==> src/rtl/eth_frame_tx_if.sv <==
// Byte-stream bundle around the Ethernet framer.
// master: framer side; slave: upstream/downstream environment side.
interface eth_frame_tx_if;
  logic [7:0] IN_DATA;
  logic       IN_VALID;
  logic       IN_READY;
  logic       IN_LAST;
  logic [7:0] TX_DATA;
  logic       TX_VALID;
  logic       TX_READY;
  logic       TX_FIRST;
  logic       TX_LAST;

  modport master (
    input  IN_DATA,
    input  IN_VALID,
    input  IN_LAST,
    input  TX_READY,
    output IN_READY,
    output TX_DATA,
    output TX_VALID,
    output TX_FIRST,
    output TX_LAST
  );

  modport slave (
    output IN_DATA,
    output IN_VALID,
    output IN_LAST,
    output TX_READY,
    input  IN_READY,
    input  TX_DATA,
    input  TX_VALID,
    input  TX_FIRST,
    input  TX_LAST
  );
endinterface

==> src/rtl/eth_frame_tx.sv <==
// Ethernet framer: preamble+SFD, body pass-through, zero pad, CRC-32 FCS, IFG.
// Ports: aclk/aresetn, bus (IN_* body in, TX_* wire out), FRAMES_SENT count.
module eth_frame_tx #(
  parameter int unsigned PREAMBLE_BYTES  = 7,
  parameter int unsigned MIN_FRAME_BYTES = 60,
  parameter int unsigned IFG_CYCLES      = 12
) (
  input  logic         aclk,
  input  logic         aresetn,
  eth_frame_tx_if.master bus,
  output logic [15:0]  FRAMES_SENT
);

  localparam logic [15:0] L_PRE  = 16'(PREAMBLE_BYTES);
  localparam logic [16:0] L_MIN  = 17'(MIN_FRAME_BYTES);
  localparam logic [15:0] L_IFGL = 16'(IFG_CYCLES - 1);
  localparam logic [31:0] L_POLY = 32'hEDB88320;

  typedef enum logic [2:0] {
    S_IDLE,
    S_PRE,
    S_BODY,
    S_PAD,
    S_FCS,
    S_IFG
  } state_t;

  state_t      r_state;
  logic [15:0] r_cnt;
  logic [15:0] r_body_cnt;
  logic [31:0] r_crc;
  logic [15:0] r_frames;

  logic        w_tx_valid;
  logic [7:0]  w_tx_data;
  logic        w_tx_first;
  logic        w_tx_last;
  logic        w_in_ready;
  logic        w_xfer;
  logic [31:0] w_fcs;
  logic [31:0] w_crc_next;
  logic [16:0] w_body_inc;
  logic [15:0] w_body_sat;

  function automatic logic [31:0] crc_byte(
    input logic [31:0] c,
    input logic [7:0]  d
  );
    logic [31:0] r;
    r = c;
    for (int i = 0; i < 8; i++) begin
      if (r[0] ^ d[i]) r = (r >> 1) ^ L_POLY;
      else             r = r >> 1;
    end
    return r;
  endfunction

  assign w_fcs = ~r_crc;

  always_comb begin
    w_tx_valid = 1'b0;
    w_tx_data  = 8'h00;
    w_tx_first = 1'b0;
    w_tx_last  = 1'b0;
    w_in_ready = 1'b0;
    unique case (r_state)
      S_PRE: begin
        w_tx_valid = 1'b1;
        w_tx_data  = (r_cnt == L_PRE) ? 8'hD5 : 8'h55;
        w_tx_first = (r_cnt == 16'd0);
      end
      S_BODY: begin
        w_tx_valid = bus.IN_VALID;
        w_tx_data  = bus.IN_DATA;
        w_in_ready = bus.TX_READY;
      end
      S_PAD: begin
        w_tx_valid = 1'b1;
      end
      S_FCS: begin
        w_tx_valid = 1'b1;
        w_tx_last  = (r_cnt[1:0] == 2'd3);
        unique case (r_cnt[1:0])
          2'd0:    w_tx_data = w_fcs[7:0];
          2'd1:    w_tx_data = w_fcs[15:8];
          2'd2:    w_tx_data = w_fcs[23:16];
          default: w_tx_data = w_fcs[31:24];
        endcase
      end
      default: ;
    endcase
  end

  assign w_xfer     = w_tx_valid && bus.TX_READY;
  // Body and pad bytes both go through the CRC via the muxed wire byte.
  assign w_crc_next = crc_byte(r_crc, w_tx_data);
  assign w_body_inc = {1'b0, r_body_cnt} + 17'd1;
  assign w_body_sat = (&r_body_cnt) ? 16'hFFFF : w_body_inc[15:0];

  assign bus.TX_VALID = w_tx_valid;
  assign bus.TX_DATA  = w_tx_data;
  assign bus.TX_FIRST = w_tx_first;
  assign bus.TX_LAST  = w_tx_last;
  assign bus.IN_READY = w_in_ready;
  assign FRAMES_SENT  = r_frames;

  always_ff @(posedge aclk or negedge aresetn) begin
    if (!aresetn) begin
      r_state    <= S_IDLE;
      r_cnt      <= 16'd0;
      r_body_cnt <= 16'd0;
      r_crc      <= 32'hFFFFFFFF;
      r_frames   <= 16'd0;
    end else begin
      unique case (r_state)
        S_IDLE: begin
          if (bus.IN_VALID) begin
            r_state <= S_PRE;
            r_cnt   <= 16'd0;
          end
        end
        S_PRE: begin
          if (w_xfer) begin
            if (r_cnt == L_PRE) begin
              r_state    <= S_BODY;
              r_body_cnt <= 16'd0;
              r_crc      <= 32'hFFFFFFFF;
            end else begin
              r_cnt <= r_cnt + 16'd1;
            end
          end
        end
        S_BODY: begin
          if (w_xfer) begin
            r_crc      <= w_crc_next;
            r_body_cnt <= w_body_sat;
            if (bus.IN_LAST) begin
              r_cnt <= 16'd0;
              // Unsaturated count decides padding; past 0xFFFF never pads.
              if (w_body_inc < L_MIN) r_state <= S_PAD;
              else                    r_state <= S_FCS;
            end
          end
        end
        S_PAD: begin
          if (w_xfer) begin
            r_crc      <= w_crc_next;
            r_body_cnt <= w_body_sat;
            if (w_body_inc == L_MIN) begin
              r_state <= S_FCS;
              r_cnt   <= 16'd0;
            end
          end
        end
        S_FCS: begin
          if (w_xfer) begin
            if (r_cnt[1:0] == 2'd3) begin
              r_state  <= S_IFG;
              r_cnt    <= 16'd0;
              r_frames <= r_frames + 16'd1;
            end else begin
              r_cnt <= r_cnt + 16'd1;
            end
          end
        end
        S_IFG: begin
          // Gap timer runs on every cycle regardless of TX_READY.
          if (r_cnt == L_IFGL) begin
            r_state <= S_IDLE;
            r_cnt   <= 16'd0;
          end else begin
            r_cnt <= r_cnt + 16'd1;
          end
        end
        default: r_state <= S_IDLE;
      endcase
    end
  end

endmodule
==> src/flat_wrapper.sv <==
// flat-port wrapper written by rule: the top's interface ports become plain ports
module eth_frame_tx_flat 
#(
  parameter int unsigned PREAMBLE_BYTES  = 7,
  parameter int unsigned MIN_FRAME_BYTES = 60,
  parameter int unsigned IFG_CYCLES      = 12
)
  (aclk, aresetn, FRAMES_SENT, bus_IN_DATA, bus_IN_VALID, bus_IN_LAST, bus_TX_READY, bus_IN_READY, bus_TX_DATA, bus_TX_VALID, bus_TX_FIRST, bus_TX_LAST);
  eth_frame_tx_if bus_i ();
  input  logic aclk;
  input  logic aresetn;
  output logic [15:0] FRAMES_SENT;
  input wire logic [$bits(bus_i.IN_DATA)-1:0] bus_IN_DATA;
  input wire logic [$bits(bus_i.IN_VALID)-1:0] bus_IN_VALID;
  input wire logic [$bits(bus_i.IN_LAST)-1:0] bus_IN_LAST;
  input wire logic [$bits(bus_i.TX_READY)-1:0] bus_TX_READY;
  output wire logic [$bits(bus_i.IN_READY)-1:0] bus_IN_READY;
  output wire logic [$bits(bus_i.TX_DATA)-1:0] bus_TX_DATA;
  output wire logic [$bits(bus_i.TX_VALID)-1:0] bus_TX_VALID;
  output wire logic [$bits(bus_i.TX_FIRST)-1:0] bus_TX_FIRST;
  output wire logic [$bits(bus_i.TX_LAST)-1:0] bus_TX_LAST;
  assign bus_i.IN_DATA = bus_IN_DATA;
  assign bus_i.IN_VALID = bus_IN_VALID;
  assign bus_i.IN_LAST = bus_IN_LAST;
  assign bus_i.TX_READY = bus_TX_READY;
  assign bus_IN_READY = bus_i.IN_READY;
  assign bus_TX_DATA = bus_i.TX_DATA;
  assign bus_TX_VALID = bus_i.TX_VALID;
  assign bus_TX_FIRST = bus_i.TX_FIRST;
  assign bus_TX_LAST = bus_i.TX_LAST;
  eth_frame_tx #(.PREAMBLE_BYTES(PREAMBLE_BYTES), .MIN_FRAME_BYTES(MIN_FRAME_BYTES), .IFG_CYCLES(IFG_CYCLES)) u_core (.aclk(aclk), .aresetn(aresetn), .bus(bus_i), .FRAMES_SENT(FRAMES_SENT));
endmodule
==> config.mk <==
export PLATFORM = ihp-sg13g2
export DESIGN_NAME = eth_frame_tx_flat
export DESIGN_NICKNAME = d
export VERILOG_FILES = /design/src/rtl/eth_frame_tx_if.sv /design/src/rtl/eth_frame_tx.sv /design/src/flat_wrapper.sv
export SDC_FILE = /design/constraint.sdc
export NUM_CORES = 1
export LEC_CHECK = 0
export ABC_AREA = 1
export BUFFER_PORTS_ARGS = -buffer_cell sg13g2_buf_2
export CAP_MARGIN = 15
export CORE_MARGIN = 25
export CORE_UTILIZATION = 40
export CTS_CLUSTER_DIAMETER = 120
export CTS_CLUSTER_SIZE = 7
export DETAILED_ROUTE_END_ITERATION = 10
export PLACE_DENSITY = 0.59
export SKIP_LAST_GASP = 1
export SYNTH_ARGS = -nofsm -noshare
export SYNTH_HDL_FRONTEND = slang
export SYNTH_SLANG_ARGS = --single-unit
==> constraint.sdc <==
create_clock -name aclk -period 2.5 [get_ports aclk]
set_clock_uncertainty 0.05 [all_clocks]
set_input_delay 0.125 -clock aclk [delete_from_list [all_inputs] [get_ports aclk]]
set_output_delay 0.125 -clock aclk [all_outputs]
set_load 0.03 [all_outputs]
Word-level counts from Yosys, hierarchy flattened. Index checks and enable logic that the tools add are counted.

Bits of input ports: 13. Output and inout bits: 28. Bits in registers: 83. Word-level logic and storage cells: 109.

Equality and inequality tests: 23. Multiplexer cells: 47. Reduce and logical (&&, ||, !) cells: 13. $lt $le $gt $ge: 1. Bitwise operators: 17. Add/sub/neg operators: 3.

Operators with widths (number): 32-bit two-way mux (11); 16-bit two-way mux (14); 13-bit inverter with 14-bit output (8); 16-bit case mux with 6 select lines (1); 32-bit case mux with 2 select lines (1); 8-bit case mux with 3 select lines (2); 3-bit two-way mux (11); 16-bit by 1-bit adder with 16-bit output (second input constant) (2); 32-bit inverter (1); 16-bit case mux with 2 select lines (1); 2-bit by 1-bit != test with 1-bit output (second input constant) (9); 3-bit case mux with 6 select lines (1); 16-bit by 1-bit adder with 17-bit output (second input constant) (1); 17-bit by 6-bit == test with 1-bit output (second input constant) (1); 17-bit by 6-bit less-than comparator with 1-bit output (second input constant) (1); 16-bit by 3-bit == test with 1-bit output (second input constant) (1); 16-bit by 4-bit == test with 1-bit output (second input constant) (1); 16-bit logical NOT (1); 16-bit AND reduction (1); 10-bit AND reduction (1); 9-bit AND reduction (1); 8-bit two-way mux (1); 1-bit XOR (8); 3-bit by 2-bit == test with 1-bit output (second input constant) (2); other kinds (16) (22).

Longest topological paths before layout. Gate-level depths: netlist of run 1.

Depth in word-level cells: 21. Gate-level depth with buffers: 19. Mapped depth without buffers: 18.

Worst setup path before layout of run 1. No wires, ideal clock.

Kind: reg-to-reg. Start point: register u_core.r_cnt[0]. End point: register u_core.r_crc[14]. Data arrival time: 1.728 ns. Cell stages (with the launch flop): 15. Path slack: 0.598 ns. Buffers on the path: 2. Data required time: 2.326 ns. Setup time: 0.124 ns. Clock period less this slack: 1.902 ns. Cell sequence: dfrbpq_1 > buf_2 > nand2_2 > inv_1 > buf_4 > a22oi_1 > nand2_1 > nand2_1 > nand2_1 > xnor2_1 > xnor2_1 > xnor2_1 > a21oi_1 > o21ai_1 > o21ai_1.

Elaborated cells on any way between the ends: 25. Classes of those cells: eq/ne (4); mux (12); bitwise (7); reduce/logical (2).

RTL lines: start, declared (line eth_frame_tx.sv:29) `logic [15:0] r_cnt;`; start signal, assigned (line eth_frame_tx.sv:129) `r_cnt <= r_cnt + 16'd1;`; start signal, assigned (line eth_frame_tx.sv:162) `r_cnt <= r_cnt + 16'd1;`; start signal, assigned (line eth_frame_tx.sv:172) `r_cnt <= r_cnt + 16'd1;`; 2-bit == test (tied with other cells) (line eth_frame_tx.sv:83) `unique case (r_cnt[1:0])`; 8-bit case mux with 3 select lines * (line eth_frame_tx.sv:83); 8-bit case mux with 3 select lines * (line eth_frame_tx.sv:66) `unique case (r_state)`; named net bus_TX_DATA[1] (line flat_wrapper.sv:18) `output wire logic [$bits(bus_i.TX_DATA)-1:0] bus_TX_DATA;`; 1-bit XOR * (line eth_frame_tx.sv:52) `if (r[0] ^ d[i]) r = (r >> 1) ^ L_POLY;`; 32-bit two-way mux * (line eth_frame_tx.sv:52); 13-bit inverter with 14-bit output (no line); 32-bit two-way mux * (4 in series) (line eth_frame_tx.sv:52); 13-bit inverter with 14-bit output (no line); 32-bit two-way mux * (2 in series) (line eth_frame_tx.sv:52); 32-bit two-way mux * (line eth_frame_tx.sv:134, eth_frame_tx.sv:146); 32-bit case mux with 2 select lines * (line eth_frame_tx.sv:115) `unique case (r_state)`; end signal, assigned (line eth_frame_tx.sv:135) `r_crc <= w_crc_next;`; end signal, assigned (line eth_frame_tx.sv:147) `r_crc <= w_crc_next;`; end, declared (line eth_frame_tx.sv:31) `logic [31:0] r_crc;`.

Mark *: on every way through the listed nets, which the timed path passes. The rest lies on a longest branch. The select of a mux whose other input is x is not followed. A chain may end at the register's enable or synchronous reset.

Final worst setup path of run 1.
Start point: register u_core.r_body_cnt[2]. End point: register u_core.r_cnt[14].

Longest elaborated chain between the ends: 4.

Ends and longest elaborated chain: start, declared (line eth_frame_tx.sv:30) `logic [15:0] r_body_cnt;`; start signal, assigned (line eth_frame_tx.sv:136) `r_body_cnt <= w_body_sat;`; start signal, assigned (line eth_frame_tx.sv:148) `r_body_cnt <= w_body_sat;`; 16-bit by 1-bit adder with 17-bit output (line eth_frame_tx.sv:97) `assign w_body_inc = {1'b0, r_body_cnt} + 17'd1;`; 17-bit by 6-bit == test with 1-bit output (line eth_frame_tx.sv:149) `if (w_body_inc == L_MIN) begin`; 2-bit by 1-bit != test with 1-bit output (no line); 9-bit AND reduction (no line).

Every way passes these cells.

==> results of run 1 <==
-- sequential cells by signal (all words and copies together), names as in the netlist --
| name | flops |
|---|---|
| u_core.r_cnt | 16 |
| u_core.r_body_cnt | 16 |
| u_core.FRAMES_SENT | 16 |
| u_core.r_state | 3 |
| u_core.r_crc | 32 |
-- repair_timing --
action                                  4_1_cts  5_1_grt
resized for setup                             0        0
endpoints found under the setup margin        0       16
setup buffers                                 0        3
hold endpoints to repair                      0        0
hold buffers                                  0        0
-- stage by stage --
stage / setup WS, ps / power, mW
2_1_floorplan: 598 / 5.06
3_3_place_gp: 250 / 5.88
3_5_place_dp: 202 / 5.87
4_1_cts: 213 / 7.34
5_1_grt: 38.6 / 7.79
6_report: 305 / 7.35
-- metal layers --
metal / vias to the layer above / GRT usage (%) / routed length [um]
Metal1: 2541 / - / -
Metal5: - / 0 / 7
Metal2: 2244 / 15.4 / 10300
Metal4: 2 / 0.105 / 415
Metal3: 81 / 10.4 / 8980
-- power by group through the flow --
stage | combinational (mW) | sequential [mW] | clock [mW]
4_1_cts | 3.31 | 2.58 | 1.45
3_5_place_dp | 3.28 | 2.60 | 0
5_1_grt | 3.66 | 2.62 | 1.51
6_report | 3.34 | 2.58 | 1.43
3_3_place_gp | 3.28 | 2.60 | 0
2_1_floorplan | 2.54 | 2.51 | 0
-- placed cells by master, fill, tap and decap left out --
| cell type | instances |
|---|---|
| nor4_2 | 1 |
| dfrbpq_1 | 83 |
| a22oi_1 | 19 |
| nor2b_1 | 11 |
| xnor2_1 | 55 |
| and4_1 | 1 |
| nor4_1 | 2 |
| buf_16 | 16 |
| nor2_2 | 6 |
| xor2_1 | 16 |
| buf_1 | 52 |
| nand4_1 | 3 |
| nand2_1 | 151 |
| nor3_1 | 15 |
| nor3_2 | 3 |
| a21oi_2 | 1 |
| a21o_1 | 7 |
| buf_8 | 1 |
| nor2_1 | 39 |
| buf_2 | 43 |
| nand2b_1 | 15 |
| a21oi_1 | 27 |
| inv_1 | 83 |
| nand2_2 | 26 |
| and2_1 | 4 |
| o21ai_1 | 62 |
| nand3_1 | 62 |
-- path summary, 6_finish.rpt --
path,from,end,cells after the start
worst max-delay path,u_core.r_body_cnt[2]$_DFFE_PN0P_,u_core.r_cnt[14]$_DFFE_PN0P_,14
worst min-delay path,aresetn,u_core.r_crc[10]$_DFFE_PN1P_,1
worst max register to register,u_core.r_body_cnt[2]$_DFFE_PN0P_,u_core.r_cnt[14]$_DFFE_PN0P_,14
worst min register to register,u_core.FRAMES_SENT[4]$_DFFE_PN0P_,u_core.FRAMES_SENT[4]$_DFFE_PN0P_,1
max in group asynchronous,aresetn,u_core.r_cnt[8]$_DFFE_PN0P_,4
min in group aclk,bus_TX_READY,u_core.r_crc[7]$_DFFE_PN1P_,6
-- final cells by class --
type,instances,area share [%]
clock inverters,13,0.642
multi-input cells,526,45.2
clock buffers,17,6.80
repair buffers,95,6.96
flip-flops and latches,83,36.9
inverters,70,3.46
-- cells by family after synthesis --
logic type	Yosys count	share of synthesized area [%]
and+or+nand+nor	339	29.4
AOI/OAI and AO/OA	116	11.6
buffers and inverters	90	6.12
DFF	83	42.2
xor gates and xnor gates	71	10.7
-- critical path, cell delays in order (launching register included) --
cell and delay, ps:
dfrbpq_1 200, nand3_1 150, nor2_2 140, nand4_1 230, nor3_2 180, nand3_1 190
nor2_2 100, nand3_1 180, nand2_2 60, nand3_1 150, nand2_2 90, nand2_2 70
buf_1 180, nand2_1 60, nand2_1 50
==> impl_results.md, run 1 <==
* Startpoint types: flip-flop
* Rows at 40
* Hold Fails Final Rpt at 0
* Pins over their fanout limit at 1
* Final Max Slew Viols at 0
* TritonCTS clock tree: built
* Final cycle utilization of the critical path at 87.8%
* Reg2reg setup slack at 310 ps
* Die Y-Extent at 205 um
* Fraction of layout cells with a size suffix above 1 at 12.1%
* Total congestion overflow at 0
* Slew HR at 86.5%
* Die width at 205 um
* Final setup violation count at 0
* Routability cong. at 0.511
* Vias in the first global route at 4989
* Sequential element share of the synthesized area at 42.2%
* DRC at 0
* Wire per inst at 24.5 um
* CTS root buf: buf_8
* Tot GR Track Use at 6.34%
* Cell with the most instances after synthesis: nand2_1
* CP endpoint kind: flip-flop
* Initial Util at 41.3%
* Worst-Margin Slew at 339 ps
* Unrepaired setup endpoints after global routing: no
* Combinational group share of total power at 45.5%
* Critical path type: reg -> reg
* Initial drt markers at 168
* Vias at 4868
* Clk sinks at 83
* Post-synthesis to final-layout area growth at 14.3%
* Net Count, Synth at 712
* DRT antenna net count at 0
* Mean area per synthesized cell at 13.8 um^2
* Synth Flop Type: dfrbpq_1
* H-tree Lvls at 4
* Fin util at 47.2%
* Initial antenna violation count at 0
* CP arrival at 2330 ps
* Cells after Synth at 699
* Hold Crit Class: in -> async
* Multi-input logic area at 4990 um^2
* Failing checks: fanout limit
* Mapped Area at 9640 um^2
* Core ar. at 23400 um^2
* Largest net degree at the start of global routing at 17
* Final instance area at 11000 um^2
* Warnings from Yosys at 1
* Synth top area share at 42.2%
* Number of port buffers at 40
* Setup Total Neg Slack at 0 ps
* Count of cell types in the netlist at 27
* Longest Clk Path Bufs at 2
* Fill count at 1426
* Vias/cell at 6.05
* Synth top cells by count: nand2_1, dfrbpq_1, inv_1, nand3_1, o21ai_1
* Inst Count DP at 771
* I/O pins at 41
* Fin Hold WS at 38.4 ps
* Max_cap viols at 0
* Sw Pwr at 2.75 mW
* Number of buffers created by CTS at 17
* Final std cells w/o fill at 804
* # diodes at 0
* Die ar. at 42100 um^2
* Clock edge transition at the registers on the reported setup and hold paths at 30 ps
* Synth area leaders: dfrbpq_1, nand2_1, xnor2_1
* Nets@finish at 806
* Worst VDD drop at 43.4 mV
* Seq pwr share at 35.1%
* Final WL at 19.7 mm
* Yosys top cell by area: dfrbpq_1
* PD cells at 667 nW/um^2
* DP Wirelength at 15.4 mm
* Critical Path Fanout Max at 7
* Area after DPL at 10200 um^2
* Worst skew pair latency at 300 ps
* Tap cells at 0
* Pre-antenna DRT Iters at 4
* Pint at 4.60 mW
* Crit path time final at 2190 ps
* First-pass GRT wire length at 31.0 mm
* Clock Power Share at 19.4%
* Leakage power total at 828 nW
* Switching share of power at 37.4%
* Max Fclk at 456 MHz
* Status: finished, violations left
* Seq cells post-synth at 83
* Storage cell area at 4070 um^2
* CP required at 2630 ps
No activity file was read; power rests on OpenSTA's default activity.
==> run 2, diff against run 1 <==
ABC_AREA = unset   (was 1)
PLACE_DENSITY = 0.6   (was 0.59)
==> run 2 against run 1 <==
  * Global-route usage is 0.18 points lower
  * Synthesized cell count decreased by 15%
  * Highest routed layer unchanged
  * Sequential share of layout area rose by 1.5 points
  * The run still ends with fanout limit unresolved
  * Clock power about the same
  * Worst setup slack worse by 110 ps
  * Via count is 9.9% lower
  * Fmax is 4.6% lower
  * Die area down 2.0%
  * Non-clock buffer count rose by 6
==> impl_results.md, run 2 <==
* Status: finished, violations left (unchanged)
* Failing checks: fanout limit (unchanged)
* Count of cell types in the netlist at 36 (was 27)
* Die width at 203 um (was 205 um)
* Critical Path Fanout Max at 6 (was 7)
* Combinational group share of total power at 32.4% (was 45.5%)
* Metal2 wire length at 9.38 mm (was 10.3 mm)
* DRC at 0 (unchanged)
* Clock edge transition at the registers on the reported setup and hold paths at 30 ps (about the same)
* Synth Flop Type: dfrbpq_1 (unchanged)
* Max FFs per register at 32 (unchanged)
* Yosys top cell by area: dfrbpq_1 (unchanged)
* CP required at 2630 ps (about the same)
* Area after DPL at 9700 um^2 (was 10200 um^2)
* Total congestion overflow at 0 (unchanged)
* Initial Util at 40.7% (was 41.3%)
* Tot GR Track Use at 6.16% (was 6.34%)
* Longest Clk Path Bufs at 2 (unchanged)
* Cells after Synth at 591 (was 699)
* Max Fclk at 434 MHz (was 456 MHz)
* Critical path type: reg -> reg (unchanged)
* Startpoint types: flip-flop (unchanged)
* Largest net degree at the start of global routing at 17 (unchanged)
* Fraction of layout cells with a size suffix above 1 at 10.8% (was 12.1%)
* Die ar. at 41300 um^2 (was 42100 um^2)
* Final WL at 18.5 mm (was 19.7 mm)
* Power, Total at 5.77 mW (was 7.35 mW)
* Net Count, Synth at 604 (was 712)
* DRT antenna net count at 0 (unchanged)
* Die Y-Extent at 203 um (was 205 um)
* Fin util at 45.9% (was 47.2%)
* Synth top area share at 43.3% (was 42.2%)
* Initial antenna violation count at 0 (unchanged)
* Worst skew pair latency at 300 ps (about the same)
* Switching share of power at 28.1% (was 37.4%)
* Pins over their fanout limit at 1 (unchanged)
* Leading cell type in the layout, fill and taps excluded: dfrbpq_1 (was nand2_1)
* Worst VDD drop at 4.61 mV (was 43.4 mV)
* Clock Power Share at 24.6% (was 19.4%)
* Sw Pwr at 1.62 mW (was 2.75 mW)
* Pre-antenna DRT Iters at 4 (unchanged)
* Clk sinks at 83 (unchanged)
* Fill count at 1369 (was 1426)
* Metal3 wire len at 8.45 mm (was 8.98 mm)
* I/O pins at 41 (unchanged)
* Final cycle utilization of the critical path at 92.1% (was 87.8%)
* Tap cells at 0 (unchanged)
* Unrepaired setup endpoints after global routing: no (unchanged)
* TritonCTS clock tree: built (unchanged)
* CP arrival at 2430 ps (was 2330 ps)
* Leakage power total at 842 nW (was 828 nW)
* Worst-Margin Slew at 371 ps (was 339 ps)
* Post-synthesis to final-layout area growth at 12.8% (was 14.3%)
* Vias/cell at 6.46 (was 6.05)
* Number of buffers created by CTS at 17 (unchanged)
* Setup Total Neg Slack at 0 ps (unchanged)
* Synth top cells by count: dfrbpq_1, xnor2_1, o21ai_1, nand2_1 (was nand2_1, dfrbpq_1, inv_1, nand3_1, o21ai_1)
* CTS resizes at 0 (unchanged)
* PD cells at 545 nW/um^2 (was 667 nW/um^2)
* Cell with the most instances after synthesis: dfrbpq_1 (was nand2_1)
* CP endpoint kind: flip-flop (unchanged)
* Core ar. at 23100 um^2 (was 23400 um^2)
* Seq pwr share at 43.0% (was 35.1%)
* Final instance area at 10600 um^2 (was 11000 um^2)
* Slew HR at 85.2% (was 86.5%)
* Mapped Area at 9390 um^2 (was 9640 um^2)
* DR top layer: Metal5 (unchanged)
* # diodes at 0 (unchanged)
* Crit path time final at 2300 ps (was 2190 ps)
* Number of port buffers at 40 (unchanged)
* Mean area per synthesized cell at 15.9 um^2 (was 13.8 um^2)
* H-tree Lvls at 4 (unchanged)
* Vias at 4384 (was 4868)
* Seq cells post-synth at 83 (unchanged)
* Vias in the first global route at 4537 (was 4989)
* Hold Fails Final Rpt at 0 (unchanged)
* Metal4 WL at 651 um (was 415 um)
* Reg with most FFs: u_core.r_crc (unchanged)
* Initial drt markers at 281 (was 168)
* Hold Crit Class: in -> reg (was in -> async)
* Pint at 4.15 mW (was 4.60 mW)
* Sequential element share of the synthesized area at 43.3% (was 42.2%)
* Warnings from Yosys at 1 (unchanged)
* Synth area leaders: dfrbpq_1, xnor2_1, o21ai_1 (was dfrbpq_1, nand2_1, xnor2_1)
* Final Max Slew Viols at 0 (unchanged)
* Max_cap viols at 0 (unchanged)
* CTS root buf: buf_8 (unchanged)
* Wire per inst at 27.3 um (was 24.5 um)
* DP Wirelength at 14.3 mm (was 15.4 mm)
* Routability cong. at 0.522 (was 0.511)
* First-pass GRT wire length at 29.6 mm (was 31.0 mm)
* Nets@finish at 681 (was 806)
* Most frequent cells in the layout: dfrbpq_1, xnor2_1, buf_1 (was nand2_1, inv_1, dfrbpq_1)
* Final setup violation count at 0 (unchanged)
* Rows at 40 (unchanged)
[run 2: cell types whose count changed after synthesis, sizes merged, moves of 10 or more]
cell   before  now
nand3      62   38
a22oi      19   34
nand2     177   52
inv        70   37
nor2       45   31
nor3       18    6
buf        20   43
o21ai      62   52
a21oi      28   38
xor2       16   30
[run 2: layout make-up]
type | instances | area, um^2 | area share (%)
clock buffers | 17 | 749 | 7.08
multi-input cells | 428 | 4650 | 44.0
inverters | 37 | 209 | 1.97
flip-flops and latches | 83 | 4070 | 38.4
repair buffers | 101 | 838 | 7.92
clock inverters | 13 | 70.8 | 0.668
[run 2: repair_timing]
item	4_1_cts	5_1_grt
endpoints found under the setup margin	0	4
hold endpoints to repair	0	1
hold buffers	0	1
setup buffers	0	6
[run 2: cell families (layout without fill, tap and decap cells)]
kind of cell,Yosys count,count (layout),share of synthesized area (%)
AO/OA/AOI/OAI,139,139,14.7
flip-flops,83,83,43.3
buffers and inverters,80,168,7.10
XOR/XNOR,89,89,13.8
multiplexers,12,12,3.38
AND/OR/NAND/NOR,188,188,17.7
[run 2: worst max-delay path: stages (launching register included)]
cell      delay [ps]
dfrbpq_1         310
buf_1            220
buf_1            180
nand2_1          130
nor3_1           260
and2_1           190
and2_1           170
and4_1           230
and4_1           230
nand3_1          110
xnor2_1          100
[run 2: final timing paths]
kind | startpoint | to | slack, ps | depth (start not counted)
max | u_core.r_cnt[0]$_DFFE_PN0P_ | u_core.FRAMES_SENT[15]$_DFFE_PN0P_ | 200 | 10
min reg2reg | u_core.FRAMES_SENT[15]$_DFFE_PN0P_ | u_core.FRAMES_SENT[15]$_DFFE_PN0P_ | 240 | 1
min | bus_TX_READY | u_core.FRAMES_SENT[0]$_DFFE_PN0P_ | 130 | 4
max reg2reg | u_core.r_cnt[0]$_DFFE_PN0P_ | u_core.FRAMES_SENT[15]$_DFFE_PN0P_ | 200 | 10
max in group asynchronous | aresetn | u_core.r_cnt[8]$_DFFE_PN0P_ | 1290 | 5
min in group asynchronous | aresetn | u_core.r_body_cnt[14]$_DFFE_PN0P_ | 380 | 2
[run 2: per-stage QoR]
| step | std cells | hold WS (ps) | setup slack [ps] |
|---|---|---|---|
| after floorplan | 591 | 172 | 323 |
| after global placement | 642 | 225 | 244 |
| after detailed placement | 642 | 226 | 184 |
| after CTS | 672 | 14.5 | 147 |
| after global routing | 679 | 144 | 25.3 |
| final | 679 | 134 | 198 |
[run 2: metal layers]
| layer | up-vias | global-route usage [%] |
|---|---|---|
| Metal1 | 2261 | - |
| Metal2 | 2021 | 15.0 |
| Metal3 | 100 | 10.0 |
| Metal4 | 2 | 0.137 |
| Metal5 | - | 0 |
[run 2: power by group through the flow]
| stage | clock, mW | sequential [mW] | combinational [mW] |
|---|---|---|---|
| after global placement | 0 | 2.50 | 1.80 |
| final | 1.42 | 2.48 | 1.87 |
| after detailed placement | 0 | 2.49 | 1.81 |
| after global routing | 1.50 | 2.51 | 2.08 |
| after CTS | 1.45 | 2.48 | 1.83 |
| after floorplan | 0 | 2.42 | 1.46 |
==> run 3, diff against run 2 <==
PLACE_DENSITY = unset   (was 0.6)
PLACE_DENSITY_LB_ADDON = 0.25   (was unset)
==> run 3 against run 2 <==
  * The flow still finishes with violations (fanout limit)
  * Global-route usage about the same
  * Worst setup slack better by 41 ps
  * Via count about the same
  * Total power barely moved
  * Final cell count up 0.44%
  * Non-clock buffer count grew 3
  * Die area did not move
  * First-iteration DRC count down 11%
  * Worst hold slack improved by 15 ps
  * Routed wire length grew 1.6%
  * Critical endpoint is now u_core.r_crc[19]$_DFFE_PN1P_
  * Highest routed layer is now Metal4
==> impl_results.md, run 3 (same netlist as run 2, synthesis figures left out) <==
* Max stage delay on crit path at 310 ps (about the same)
* Tot GR Track Use at 6.18% (was 6.16%)
* CP required at 2610 ps (was 2630 ps)
* # diodes at 0 (unchanged)
* Initial Util at 40.7% (unchanged)
* Hold Crit Class: in -> reg (unchanged)
* Critical path type: reg -> reg (unchanged)
* Tap cells at 0 (unchanged)
* Storage cell area at 4070 um^2 (unchanged)
* Most frequent cells in the layout: dfrbpq_1, buf_1, xnor2_1 (was dfrbpq_1, xnor2_1, buf_1)
* Reg with most FFs: u_core.r_crc (unchanged)
* First-pass GRT wire length at 29.6 mm (unchanged)
* Total congestion overflow at 0 (unchanged)
* Reg-to-Reg Start: u_core.r_cnt[0]$_DFFE_PN0P_ (unchanged)
* CTS resizes at 0 (unchanged)
* Pins over their fanout limit at 1 (unchanged)
* DP Wirelength at 14.5 mm (was 14.3 mm)
* Final Max Slew Viols at 0 (unchanged)
* Vias/cell at 6.42 (was 6.46)
* Hold Crit Depth at 4 (unchanged)
* Final setup violation count at 0 (unchanged)
* Fill count at 1370 (was 1369)
* Max_cap viols at 0 (unchanged)
* Crit path time final at 2260 ps (was 2300 ps)
* Setup Total Neg Slack at 0 ps (unchanged)
* Unrepaired setup endpoints after global routing: no (unchanged)
* Leading cell type in the layout, fill and taps excluded: dfrbpq_1 (unchanged)
* Vias at 4381 (was 4384)
* Slew HR at 84.3% (was 85.2%)
* DRT antenna net count at 0 (unchanged)
* Fin util at 45.9% (about the same)
* I/O pins at 41 (unchanged)
* Fin Hold WS at 149 ps (was 134 ps)
* Multi-input logic area at 4650 um^2 (unchanged)
* Final cycle utilization of the critical path at 90.4% (was 92.1%)
* Max Fclk at 442 MHz (was 434 MHz)
* Reg2reg setup slack at 240 ps (was 200 ps)
* Rows at 40 (unchanged)
* Final instance area at 10600 um^2 (about the same)
* Status: finished, violations left (unchanged)
* Most common cell on crit path: xor2_1
* PD cells at 545 nW/um^2 (about the same)
* R2R Path End: u_core.r_crc[19]$_DFFE_PN1P_ (was u_core.FRAMES_SENT[15]$_DFFE_PN0P_)
* Die ar. at 41300 um^2 (unchanged)
* Clock edge transition at the registers on the reported setup and hold paths at 30 ps (about the same)
* Longest Clk Path Bufs at 2 (unchanged)
* Max FFs per register at 32 (unchanged)
* Pre-antenna DRT Iters at 4 (unchanged)
* Leakage power total at 843 nW (was 842 nW)
* Die Y-Extent at 203 um (unchanged)
* Startpoint types: flip-flop (unchanged)
* Hold wc startpoint: bus_TX_READY (unchanged)
* Pre-CTS worst setup slack at 73.8 ps (was 184 ps)
* Reg2Reg Depth at 12 (was 10)
* CP endpoint kind: flip-flop (unchanged)
* Failing checks: fanout limit (unchanged)
* Crit path cell chain: buf_1 > nor2_1 > nand3_1 > nand3_1 > xor2_1 > xor2_1 > buf_2 > buf_1 > xnor2_1 > xor2_1 > xnor2_1 > o21ai_1 (was buf_1 > buf_1 > nand2_1 > nor3_1 > and2_1 > and2_1 > and4_1 > and4_1 > nand3_1 > xnor2_1)
* Power, Total at 5.78 mW (was 5.77 mW)
* Fraction of layout cells with a size suffix above 1 at 10.1% (was 10.8%)
* Hold path endpoint: u_core.FRAMES_SENT[0]$_DFFE_PN0P_ (unchanged)
* Number of port buffers at 40 (unchanged)
* Clk sinks at 83 (unchanged)
* Number of buffers created by CTS at 17 (unchanged)
* Wire per inst at 27.6 um (was 27.3 um)
* TritonCTS clock tree: built (unchanged)
* Area after DPL at 9710 um^2 (was 9700 um^2)
* Final WS setup at 240 ps (was 198 ps)
* Critical Path Fanout Max at 7 (was 6)
* Final std cells w/o fill at 682 (was 679)
* Die width at 203 um (unchanged)
* Inst Count DP at 644 (was 642)
* Core ar. at 23100 um^2 (unchanged)
* Routability cong. at 0.527 (was 0.522)
* Worst VDD drop at 32.2 mV (was 4.61 mV)
* Final WL at 18.8 mm (was 18.5 mm)
* Largest net degree at the start of global routing at 17 (unchanged)
* H-tree Lvls at 4 (unchanged)
* DRC at 0 (unchanged)
* Initial drt markers at 251 (was 281)
* Worst-Margin Slew at 394 ps (was 371 ps)
* Initial antenna violation count at 0 (unchanged)
* Slowest CP cell: dfrbpq_1 (unchanged)
* Post-synthesis to final-layout area growth at 12.9% (was 12.8%)
* CTS root buf: buf_8 (unchanged)
* Hold Fails Final Rpt at 0 (unchanged)
* CP arrival at 2370 ps (was 2430 ps)
* Nets@finish at 684 (was 681)
* Worst skew pair latency at 310 ps (was 300 ps)
* Vias in the first global route at 4514 (was 4537)
-- run 3: where the power goes --
part,total [mW],internal [mW],switching (mW)
sequential,2.48,2.27,0.207
clock,1.42,0.974,0.450
combinational,1.88,0.910,0.967
-- run 3: routing by layer --
layer	vias to the layer above	share of wire, %	GRT usage [%]	wire length [um]
Metal5	-	0	0	0
Metal1	2269	-	-	-
Metal4	0	2.6	0.106	493
Metal3	86	45	9.97	8510
Metal2	2026	52	15.2	9820
-- run 3: cell type report --
class / instances / area share, %
Clock buffer: 17 / 7.07
Inverter: 37 / 1.97
Sequential cell: 83 / 38.4
Clock inverter: 13 / 0.668
Timing Repair Buffer: 104 / 8.00
Multi-Input combinational cell: 428 / 43.9
-- run 3: how the worst max path moves through the flow --
stage                                    to  slack, ps                   startpoint
6_report       u_core.r_crc[19]$_DFFE_PN1P_        240  u_core.r_cnt[0]$_DFFE_PN0P_
4_1_cts        u_core.r_crc[26]$_DFFE_PN1P_         40  u_core.r_cnt[0]$_DFFE_PN0P_
5_1_grt        u_core.r_crc[20]$_DFFE_PN1P_         10  u_core.r_cnt[0]$_DFFE_PN0P_
3_5_place_dp   u_core.r_crc[26]$_DFFE_PN1P_         70  u_core.r_cnt[0]$_DFFE_PN0P_
2_1_floorplan  u_core.r_crc[25]$_DFFE_PN1P_        320  u_core.r_cnt[0]$_DFFE_PN0P_
3_3_place_gp   u_core.r_crc[26]$_DFFE_PN1P_        120  u_core.r_cnt[0]$_DFFE_PN0P_
-- run 3: timing repair --
item / 4_1_cts / 5_1_grt
hold endpoints to repair: 2 / 0
setup buffers: 0 / 7
setup endpoints to repair: 0 / 10
hold buffers: 1 / 0
-- run 3: critical path: cells and delay by family, from the launching register on --
family	cells	cell delay, ps
buf+inv	3	480
compound gates	1	100
simple gates	3	260
xor+xnor	5	940
flops	1	310
